### config.mk
export PLATFORM = asap7
export DESIGN_NAME = vector_line_gen
export DESIGN_NICKNAME = d
export VERILOG_FILES = /design/src/rtl/vector_line_gen.sv
export SDC_FILE = /design/constraint.sdc
export NUM_CORES = 1
export LEC_CHECK = 0
export BUFFER_PORTS_ARGS = -buffer_cell BUFx2_ASAP7_75t_R
export CAP_MARGIN = 15
export CORE_AREA = 3 3 19.5 19.7
export CORNER = WC
export DETAILED_ROUTE_END_ITERATION = 8
export DIE_AREA = 0 0 22.5 22.7
export HOLD_SLACK_MARGIN = 2.0
export PLACE_DENSITY = 0.87
export SETUP_SLACK_MARGIN = 2.0
export SLEW_MARGIN = 20
export SYNTH_ARGS = -nofsm -noshare
export SYNTH_HDL_FRONTEND = slang
export SYNTH_SLANG_ARGS = --single-unit
### constraint.sdc
# times in ps, capacitances in fF
create_clock -name clk -period 2870 [get_ports clk]
set_clock_uncertainty 10 [all_clocks]
set_input_delay 287 -clock clk [delete_from_list [all_inputs] [get_ports clk]]
set_output_delay 287 -clock clk [all_outputs]
set_load 3 [all_outputs]
### src/rtl/vector_line_gen.sv
// Bresenham line walker for the vector display: accepts segments and emits each
// point as an X then Y strobe to the DAC driver, with beam enable for draws.
module vector_line_gen #(
    parameter int unsigned WIDTH = 12,
    parameter logic [15:0] DWELL = 16'd64
) (
    input  logic             clk,
    input  logic             reset,
    input  logic [WIDTH-1:0] seg_x,
    input  logic [WIDTH-1:0] seg_y,
    input  logic             seg_draw,
    input  logic             seg_valid,
    output logic             seg_ready,
    output logic [WIDTH-1:0] dac_value,
    output logic             dac_axis,
    output logic             dac_strobe,
    input  logic             dac_ready,
    output logic             beam_on,
    output logic             busy
);
    localparam int unsigned EW = WIDTH + 2;

    typedef enum logic [2:0] {
        S_IDLE, S_SETUP, S_SEND_X, S_SEND_Y, S_STEP, S_DWELL
    } state_t;

    state_t state, state_nxt;

    logic [WIDTH-1:0]     px, py, tx, ty, px_nxt, py_nxt, tx_nxt, ty_nxt;
    logic                 draw, x_neg, y_neg, draw_nxt, x_neg_nxt, y_neg_nxt;
    logic signed [EW-1:0] dx, dy, err, dx_nxt, dy_nxt, err_nxt;
    logic [15:0]          dwell_cnt, dwell_cnt_nxt;
    logic [WIDTH-1:0]     dac_value_nxt;
    logic                 dac_axis_nxt, dac_strobe_nxt, beam_on_nxt, seg_ready_nxt, busy_nxt;

    logic                 accept_c, slot_c, at_target_c, step_x_c, step_y_c;
    logic signed [EW:0]   e2_c, dx_w_c, dy_w_c;
    logic [WIDTH-1:0]     abs_x_c, abs_y_c;

    // The strobe gate covers the cycle before the driver drops its ready
    assign accept_c    = (state == S_IDLE) && seg_valid && seg_ready;
    assign slot_c      = dac_ready && !dac_strobe;
    assign at_target_c = (px == tx) && (py == ty);
    assign abs_x_c     = (tx >= px) ? (tx - px) : (px - tx);
    assign abs_y_c     = (ty >= py) ? (ty - py) : (py - ty);
    assign e2_c        = {err, 1'b0};
    assign dx_w_c      = {dx[EW-1], dx};
    assign dy_w_c      = {dy[EW-1], dy};
    assign step_x_c    = (e2_c >= dy_w_c);
    assign step_y_c    = (e2_c <= dx_w_c);

    always_ff @(posedge clk or negedge reset) begin
        if (!reset) state <= S_IDLE;
        else        state <= state_nxt;
    end

    always_comb begin
        state_nxt = state;
        case (state)
            S_IDLE:   if (accept_c) state_nxt = S_SETUP;
            S_SETUP:  state_nxt = (!draw || at_target_c) ? S_SEND_X : S_STEP;
            S_STEP:   state_nxt = S_SEND_X;
            S_SEND_X: if (slot_c) state_nxt = S_SEND_Y;
            S_SEND_Y: begin
                if (slot_c) begin
                    if (!at_target_c)          state_nxt = S_STEP;
                    else if (DWELL == 16'd0)   state_nxt = S_IDLE;
                    else                       state_nxt = S_DWELL;
                end
            end
            S_DWELL:  if (dwell_cnt == DWELL - 16'd1) state_nxt = S_IDLE;
            default:  state_nxt = S_IDLE;
        endcase
    end

    // Next values for datapath and registered outputs
    always_comb begin
        px_nxt         = px;
        py_nxt         = py;
        tx_nxt         = tx;
        ty_nxt         = ty;
        draw_nxt       = draw;
        x_neg_nxt      = x_neg;
        y_neg_nxt      = y_neg;
        dx_nxt         = dx;
        dy_nxt         = dy;
        err_nxt        = err;
        dwell_cnt_nxt  = dwell_cnt;
        dac_value_nxt  = dac_value;
        dac_axis_nxt   = dac_axis;
        dac_strobe_nxt = 1'b0;
        beam_on_nxt    = beam_on;
        case (state)
            S_IDLE: begin
                if (accept_c) begin
                    tx_nxt   = seg_x;
                    ty_nxt   = seg_y;
                    draw_nxt = seg_draw;
                end
            end
            S_SETUP: begin
                x_neg_nxt   = (tx < px);
                y_neg_nxt   = (ty < py);
                dx_nxt      = EW'(abs_x_c);
                dy_nxt      = -EW'(abs_y_c);
                err_nxt     = EW'(abs_x_c) - EW'(abs_y_c);
                beam_on_nxt = draw;
                if (!draw) begin
                    px_nxt = tx;
                    py_nxt = ty;
                end
            end
            S_STEP: begin
                err_nxt = err + (step_x_c ? dy : EW'(0)) + (step_y_c ? dx : EW'(0));
                if (step_x_c) px_nxt = x_neg ? (px - WIDTH'(1)) : (px + WIDTH'(1));
                if (step_y_c) py_nxt = y_neg ? (py - WIDTH'(1)) : (py + WIDTH'(1));
                beam_on_nxt = draw;
            end
            S_SEND_X: begin
                if (slot_c) begin
                    dac_strobe_nxt = 1'b1;
                    dac_axis_nxt   = 1'b1;
                    dac_value_nxt  = px;
                end
            end
            S_SEND_Y: begin
                if (slot_c) begin
                    dac_strobe_nxt = 1'b1;
                    dac_axis_nxt   = 1'b0;
                    dac_value_nxt  = py;
                    dwell_cnt_nxt  = '0;
                    if (at_target_c && DWELL == 16'd0) beam_on_nxt = 1'b0;
                end
            end
            S_DWELL: begin
                if (dwell_cnt == DWELL - 16'd1) beam_on_nxt = 1'b0;
                else                            dwell_cnt_nxt = dwell_cnt + 16'd1;
            end
            default: ;
        endcase
        seg_ready_nxt = (state_nxt == S_IDLE);
        busy_nxt      = (state_nxt != S_IDLE);
    end

    always_ff @(posedge clk or negedge reset) begin
        if (!reset) begin
            px         <= '0;
            py         <= '0;
            tx         <= '0;
            ty         <= '0;
            draw       <= 1'b0;
            x_neg      <= 1'b0;
            y_neg      <= 1'b0;
            dx         <= '0;
            dy         <= '0;
            err        <= '0;
            dwell_cnt  <= '0;
            dac_value  <= '0;
            dac_axis   <= 1'b0;
            dac_strobe <= 1'b0;
            beam_on    <= 1'b0;
            seg_ready  <= 1'b1;
            busy       <= 1'b0;
        end else begin
            px         <= px_nxt;
            py         <= py_nxt;
            tx         <= tx_nxt;
            ty         <= ty_nxt;
            draw       <= draw_nxt;
            x_neg      <= x_neg_nxt;
            y_neg      <= y_neg_nxt;
            dx         <= dx_nxt;
            dy         <= dy_nxt;
            err        <= err_nxt;
            dwell_cnt  <= dwell_cnt_nxt;
            dac_value  <= dac_value_nxt;
            dac_axis   <= dac_axis_nxt;
            dac_strobe <= dac_strobe_nxt;
            beam_on    <= beam_on_nxt;
            seg_ready  <= seg_ready_nxt;
            busy       <= busy_nxt;
        end
    end
endmodule

---- Word level (Yosys, flattened, before mapping) ----
Cells that the tools add are included.
cells by class
  reduce and logical (&&, ||, !) cells .... 22
  $add $sub $neg .......................... 13
  equality and inequality tests ........... 15
  mux-type cells .......................... 33
  order comparisons ....................... 6
operators by type and width
  operator               number
  $mux 12                11
  $pmux 12 s2            3
  $sub 12x12->12         4
  $mux 16                2
  $pmux 16 s2            1
  $pmux 14 s2            1
  $add 12x1->12 const B  2
  $eq 12x12->1           2
  $ge 12x12->1           2
  $lt 12x12->1           2
  $sub 12x1->12 const B  2
  $pmux 3 s6             1
  $add 16x1->16 const B  1
  $eq 16x6->1 const B    1
  $ge 15x14->1           1
  $le 15x13->1           1
  $mux 3                 5
  $add 14x13->14         1
  $add 14x14->14         1
  $mux 14                1
  $ne 2x2->1 const B     7
  $neg 12->14            1
  $sub 12x12->13         1
  $reduce_and 3->1       4
  other kinds (13)       31
storage, ports and cells
  output and inout bits ................... 17
  input port bits ......................... 29
  register bits after elaboration ......... 127

---- Longest topological paths before layout ----
Gate-level depths: netlist of run 1.
  depth in word-level cells ............... 6
  depth in mapped cells ................... 26

---- Worst setup path before layout of run 1 ----
No wires, ideal clock.
  kind .................................... register to register
  from .................................... reg err[10]
  to ...................................... reg err[13]
  data required time ...................... 2846.7 ps
  path slack .............................. 1598.5 ps
  period minus slack after synthesis ...... 1271.5 ps
  path buffers ............................ 1
  arrival time ............................ 1248.2 ps
  cell stages (with the launch flop) ...... 27
  library setup time ...................... 13.3 ps
  cell sequence ........................... DFFASRHQNx1 INVx1 NAND2x1 AND4x1 AND3x1 OA21x2 NOR2x1 MAJx2 AO21x1 AOI221x1 BUFx2 OR2x2 FAx1 FAx1 INVx1 MAJx2 MAJx2 MAJx2 MAJx2 MAJx2 MAJx2 MAJx2 MAJx2 MAJx2 AO21x1 AND3x1 AO221x2
on the way
  word-level cells in the longest chain between the ends .. 5
RTL lines
  element                 RTL line  text
  start, declared         31        logic signed [EW-1:0] dx, dy, err, dx_nxt, dy_nxt, err_nxt;
  start signal, assigned  174       err <= err_nxt;
  $ge 15x14->1            49        assign step_x_c = (e2_c >= dy_w_c);
  $mux 14                 114       err_nxt = err + (step_x_c ? dy : EW'(0)) + (step_y_c ? dx : EW'(0));
  $add 14x14->14          114
  $add 14x13->14 (*)      114
  $pmux 14 s2 (*)         93        case (state)
Every way passes the cells marked *; elsewhere a longest branch is shown, timed or not.
A chain may end at the register's enable or synchronous reset.

---- Worst setup path in the final report of run 1 ----
Ends and elaborated chain as after synthesis.

==> impl_results.md, run 1 <==
* Starting density of the core at about 63%
* CP startpoint kind: flip-flop
* Cell variety after synth at 50
* Hold buffers post-CTS at 0
* Fmax at just over 700 MHz
* Design Area, Final at between 150 and 200 sq um
* Part of the cycle the worst path needs at 48.5%
* M4 usage at 2.96%
* Post_cts resized at 0
* Grt peak-use layer: M2
* Final setup viols at 0
* Cts bufs inserted at 17
* Filler cells at 1,224
* Post-synthesis sequential area ratio at between 20% and 30%
* CTS tree: done
* # rows at 60
* DR vias/cell at roughly 8.1
* Vias in the first global route at ~11,000
* DR vias at about 12,000
* Gpl congestion at 0.605
* Ant diodes at 0
* Outcome: complete, no violations
* Reg clk slew, reported paths at approximately 25 ps
* DRT iter0 DRCs at roughly 450
* Latest clock arrival within the worst-skew pair at roughly 130 ps
* Avg WL per Cell at about 2.3 um
* P&R area growth vs syn at 8.20%
* Final setup TNS at 0 ps
* Critical path class: flip-flop to flip-flop
* Worst EP required at just under 3000 ps
* H-tree depth at 4
* First-pass GRT wire length at 5510 um
* Avg Inst Size Synth at 0.133 sq um
* Largest net degree at the start of global routing at 74
* Core area at about 270 sq um
* Simple-gate area share of the yosys netlist at approximately 21%
* M2 Usage GRT at a little under a fifth
* Register bit total from synthesis at around 130
* Final min period at between 1000 and 1500 ps
* Tightest Hold Check Type: flip-flop to flip-flop
* Layout Utilization at 68.2%
* Detailed-router iteration count before antenna repair at 6
* Layout cell share with drive strength beyond 1 at 33.5%
* Clk sinks at 126
* Slew headroom at about a quarter
* Synth Flop Type: DFFASRHQNx1
* RSZ-0062 raised after global routing: false
* Final wirelength at about 3500 um
* Max_cap viols at 0
* Fin. Hold Viols at 0
* Crit end category: flip-flop
* Most used cell, CP: MAJx2
* Detail Route Antenna Nets at 0
* Max Slew Vio Count at 0
* Crit path DAT at approximately 1500 ps
* Cell Area, Placed at around 170 sq um
* DRC viols at 0
* Crit Path Max Fanout at 13
* IO Pins at 46
* XOR/XNOR share of the synthesized area at 10.2%
* Die width at 22.5 um
* Port bufs at 45
* CP max stage cell: FAx1
* Max incr delay on CP at ~140 ps
* Post-synth ARST share at 100%
* Largest family of logic cells by synthesized area: compound AO/OA/AOI/OAI gates
* Warnings, synthesis at 1
* Post-Syn Area at 168 sq um
* Max Root-Sink Buffers at 2
* Die Area at between 500 and 600 sq um
* Hold Slack at between 70 and 80 ps
* Die height at 22.7 um
* Adder-cell share of the synthesized area at under 10%
* Root Buffer: BUFx4
* GRT overflow at 0
* Worst Tran Pin Value at 244 ps
* Global routing usage on M3 at between 15 and 20%
* Setup bufs post-CTS at 0
* Fin nets at about 1,400
* GR Util All Layers at under 10%
* Detailed Place HPWL at approximately 2700 um
* Post-synthesis compound-gate area fraction at a little over a quarter
* Post-Syn Instances at approximately 1,300
[path summary, 6_finish.rpt]
kind	slack (ps)	depth (start not counted)	to	from
worst max-delay path	1479	25	err[13]	err[10]
max in group asynchronous	2435	2	seg_ready	reset
worst min register to register	73	1	dac_value[3]	dac_value[3]
worst min-delay path	73	1	dac_value[3]	dac_value[3]
worst max register to register	1479	25	err[13]	err[10]
min in group asynchronous	159	1	px[3]	reset
[cells in the mapped netlist, types with 9 or more instances]
library cell / instances / share of area, %
NOR2x1: 68 / 3.5
FAx1: 26 / 3.2
OR4x1: 18 / 1.1
BUFx2: 61 / 2.6
OR2x2: 38 / 2.0
NAND2x1: 77 / 4.0
AND2x2: 70 / 3.6
OR3x1: 36 / 1.9
OA21x2: 48 / 2.9
OAI21x1: 38 / 2.6
AO21x1: 111 / 5.8
MAJx2: 50 / 3.9
INVx1: 115 / 3.0
XNOR2x2: 71 / 6.8
AOI22x1: 15 / 1.3
XOR2x2: 34 / 3.2
OA211x2: 28 / 1.9
AND4x1: 14 / 0.85
AOI21x1: 24 / 1.7
DFFASRHQNx1: 126 / 28
AO221x1: 23 / 2.0
AND3x1: 53 / 2.8
OA31x2: 16 / 2.1
AO22x1: 17 / 1.3
AO32x1: 9 / 0.62
[worst max-delay path: cells and delay by family, from the launching register on]
kind	cells	cell delay, ps
buf+inv	2	77
fa+ha+maj	12	672
flops	1	116
simple gates	6	245
compound gates	5	263
[cell families (layout without fill, tap and decap cells)]
logic type,count (synthesis),count (layout)
XOR/XNOR,107,107
adder cells (fa/ha/maj),76,76
flip-flops,126,126
other,1,126
AO/OA/AOI/OAI,368,368
buffers and inverters,196,207
AND/OR/NAND/NOR,387,387
[layer usage]
metal  routed length (um)  vias to the layer above  part of all wire (%)
M1                      -                     4445                     -
M2                   1150                     6797                    33
M3                   1740                      997                    50
M4                    527                       51                    15
M5                     57                        4                   1.6
M6                      5                        0                  0.14
M7                      0                        -                     0
[registers in the layout, summed over array words and instances, names as in the netlist, 3 cells and up]
register	cells
dx	12
dwell_cnt	16
py	12
tx	12
dac_value	12
px	12
state	3
dy	13
err	14
ty	12
[layout by cell type (no fill, tap or decap), types with 3 or more instances in the layout]
cell and instances:
AND2x2 70, AND3x1 53, AND4x1 14, AND5x1 4, AO211x2 4, AO21x1 111, AO221x1 23, AO22x1 17
AO31x2 6, AO32x1 9, AOI211x1 8, AOI21x1 24, AOI221x1 6, AOI22x1 15, BUFx10 16, BUFx2 47
BUFx3 3, CKINVDCx6p67 4, DFFASRHQNx1 126, FAx1 26, INVx1 115, INVx2 3, MAJx2 50, NAND2x1 77
NAND3x1 3, NOR2x1 68, OA211x2 28, OA21x2 48, OA31x2 16, OAI21x1 38, OAI22x1 8, OR2x2 38
OR3x1 36, OR4x1 18, TIEHIx1 126, XNOR2x2 71, XOR2x2 34
[stage by stage]
stage	std cells	setup WS [ps]
3_5_place_dp	1481	1492
4_1_cts	1513	1488
6_report	1517	1479
2_1_floorplan	1386	1599
5_1_grt	1517	1432
3_3_place_gp	1481	1518
[layout make-up]
cell class	instances	area [sq um]	share of cell area (%)
clock inverters	14	3.15	1.73
clock buffers	18	3.54	1.95
tie cells	126	5.51	3.03
multi-input cells	938	109	59.7
repair buffers	56	4.65	2.56
inverters	119	5.28	2.90
flip-flops and latches	126	47.8	26.3
well taps	120	3.50	1.92
Power of run 1 is not shown: default switching activity piles up to over one toggle a cycle in this logic, so the estimate is an artifact.
==> run 2, diff against run 1 <==
CORE_AREA = 3 3 20.3 20.5   (was 3 3 19.5 19.7)
DIE_AREA = 0 0 23.3 23.5   (was 0 0 22.5 22.7)
PLACE_DENSITY = 0.84   (was 0.87)
clock period = 1120 ps   (was 2870 ps; I/O delays follow)
==> impl_results.md, run 2 (synthesis results as in run 1) <==
* Detail Route Antenna Nets at 0
* DR vias at between 10,000 and 15,000
* DRC viols at 0
* Port bufs at between 40 and 50
* Critical path class: flip-flop to flip-flop
* CTS tree: done
* Die Area at approximately 550 sq um
* Part of the cycle the worst path needs at 108%
* Commonest non-fill, non-tap cell in the layout: BUFx2
* Vias in the first global route at about 11,000
* RSZ-0062 raised after global routing: true
* # rows at 63
* Final min period at around 1200 ps
* Largest net degree at the start of global routing at slightly below 80
* Worst EP required at between 1000 and 1500 ps
* Biggest register: dwell_cnt
* GRT overflow at 0
* Max_cap viols at 0
* Fin. Hold Viols at 0
* Slew headroom at around a quarter
* Worst Tran Pin Value at roughly 250 ps
* Failing checks: setup timing
* Worst reg-to-reg path cell count at 26
* Fmax at around 830 MHz
* Crit path DAT at 1314 ps
* Max Slew Vio Count at 0
* Gpl congestion at 0.572
* Die width at 23.3 um
* Crit end category: flip-flop
* Layout Utilization at between 60 and 70%
* Cts bufs inserted at 17
* Core area at approximately 290 sq um
* GR Util All Layers at approximately 8%
* M3 WL post-DR at around 1800 um
* Ant diodes at 0
* Die height at approximately 24 um
* Reg clk slew, reported paths at 23 ps
* Outcome: finished with violations
* Starting density of the core at between 50% and 60%
* Largest register FFs at 16
* First-pass GRT wire length at about 5700 um
* Layout cell share with drive strength beyond 1 at about 39%
* Final setup viols at 5
* Max Root-Sink Buffers at 2
* Fin nets at 1,556
* Final worst slack at -90.3 ps
* Crit Path Max Fanout at 10
* Detailed-router iteration count before antenna repair at 4
* Root Buffer: BUFx4
* Regs by FF count: dwell_cnt: 16 flops, err: 14 flops, dy: 13 flops
* M2 WL at about 1200 um
* P&R area growth vs syn at 13.1%
* Final setup TNS at -347 ps
* Clk sinks at ~130
* Latest clock arrival within the worst-skew pair at 131 ps
* Detailed Place HPWL at about 2800 um
* IO Pins at 46
* Leading cell types in the layout, fill and taps excluded: 157 x BUFx2, 126 x DFFASRHQNx1, 126 x TIEHIx1
* Avg WL per Cell at 2.20 um
* DRT iter0 DRCs at 320
* Final wirelength at ~3600 um
* DR vias/cell at 7.70
* H-tree depth at 4
* Routed wl M4 at ~530 um
* Tightest Hold Check Type: primary input to async pin
* CP startpoint kind: flip-flop
run 2: area by class of cell:
cell class | instances | area [sq um]
Multi-Input combinational cell | 938 | 109
Fill cell | 1300 | 103
Sequential cell | 126 | 47.8
Timing Repair Buffer | 173 | 13.4
Tie cell | 126 | 5.51
Inverter | 119 | 5.31
Clock buffer | 21 | 4.18
Tap cell | 126 | 3.67
Clock inverter | 11 | 1.76
run 2: worst paths after layout:
path	start	end	slack [ps]
hold / removal	reset	tx[2]	6
setup reg to reg	err[2]	err[13]	-90
hold reg to reg	dac_value[2]	dac_value[2]	74
max in group asynchronous	reset	seg_ready	839
setup / recovery	err[2]	err[13]	-90
min in group clk	seg_y[1]	ty[1]	8
run 2: repair_timing:
item                                   4_1_cts  5_1_grt
resized for setup                            1        1
setup buffers                                4        2
setup endpoints to repair                    5        6
endpoints found under the hold margin       33        2
pin swaps                                    5        0
hold buffers                                23        2
run 2: metal layers:
metal / global-route usage [%] / up-vias / share of wire, %
M7: 0 / - / 0
M6: 0 / 0 / 0.19
M5: 1.40 / 4 / 1.6
M4: 2.63 / 56 / 15
M3: 16.0 / 939 / 51
M2: 17.7 / 6956 / 33
M1: - / 4676 / -
run 2: critical path, stage by stage (launching register included):
cell	delay [ps]
DFFASRHQNx1	92
XNOR2x2	60
OA21x2	28
OA21x2	28
OA21x2	36
OA21x2	37
NOR2x1	16
MAJx2	34
AO21x1	29
AOI221x1	45
BUFx2	46
BUFx2	46
OR2x2	46
FAx1	85
BUFx3	40
MAJx2	44
MAJx2	46
MAJx2	44
MAJx2	47
MAJx2	45
MAJx2	46
MAJx2	45
MAJx2	46
MAJx2	43
AO21x1	33
AND3x1	25
AO221x2	54
run 2: stage by stage:
stage	instance area, sq um	hold WS [ps]	setup WS (ps)	instances
6_report	190	6.02	-90.3	1640
3_3_place_gp	181	72.0	-65.9	1573
2_1_floorplan	174	59.2	-108	1386
3_5_place_dp	181	72.4	-99.6	1573
5_1_grt	190	2.64	-125	1640
4_1_cts	189	2.61	-86.7	1632
Power of run 2 is left out for the same reason.
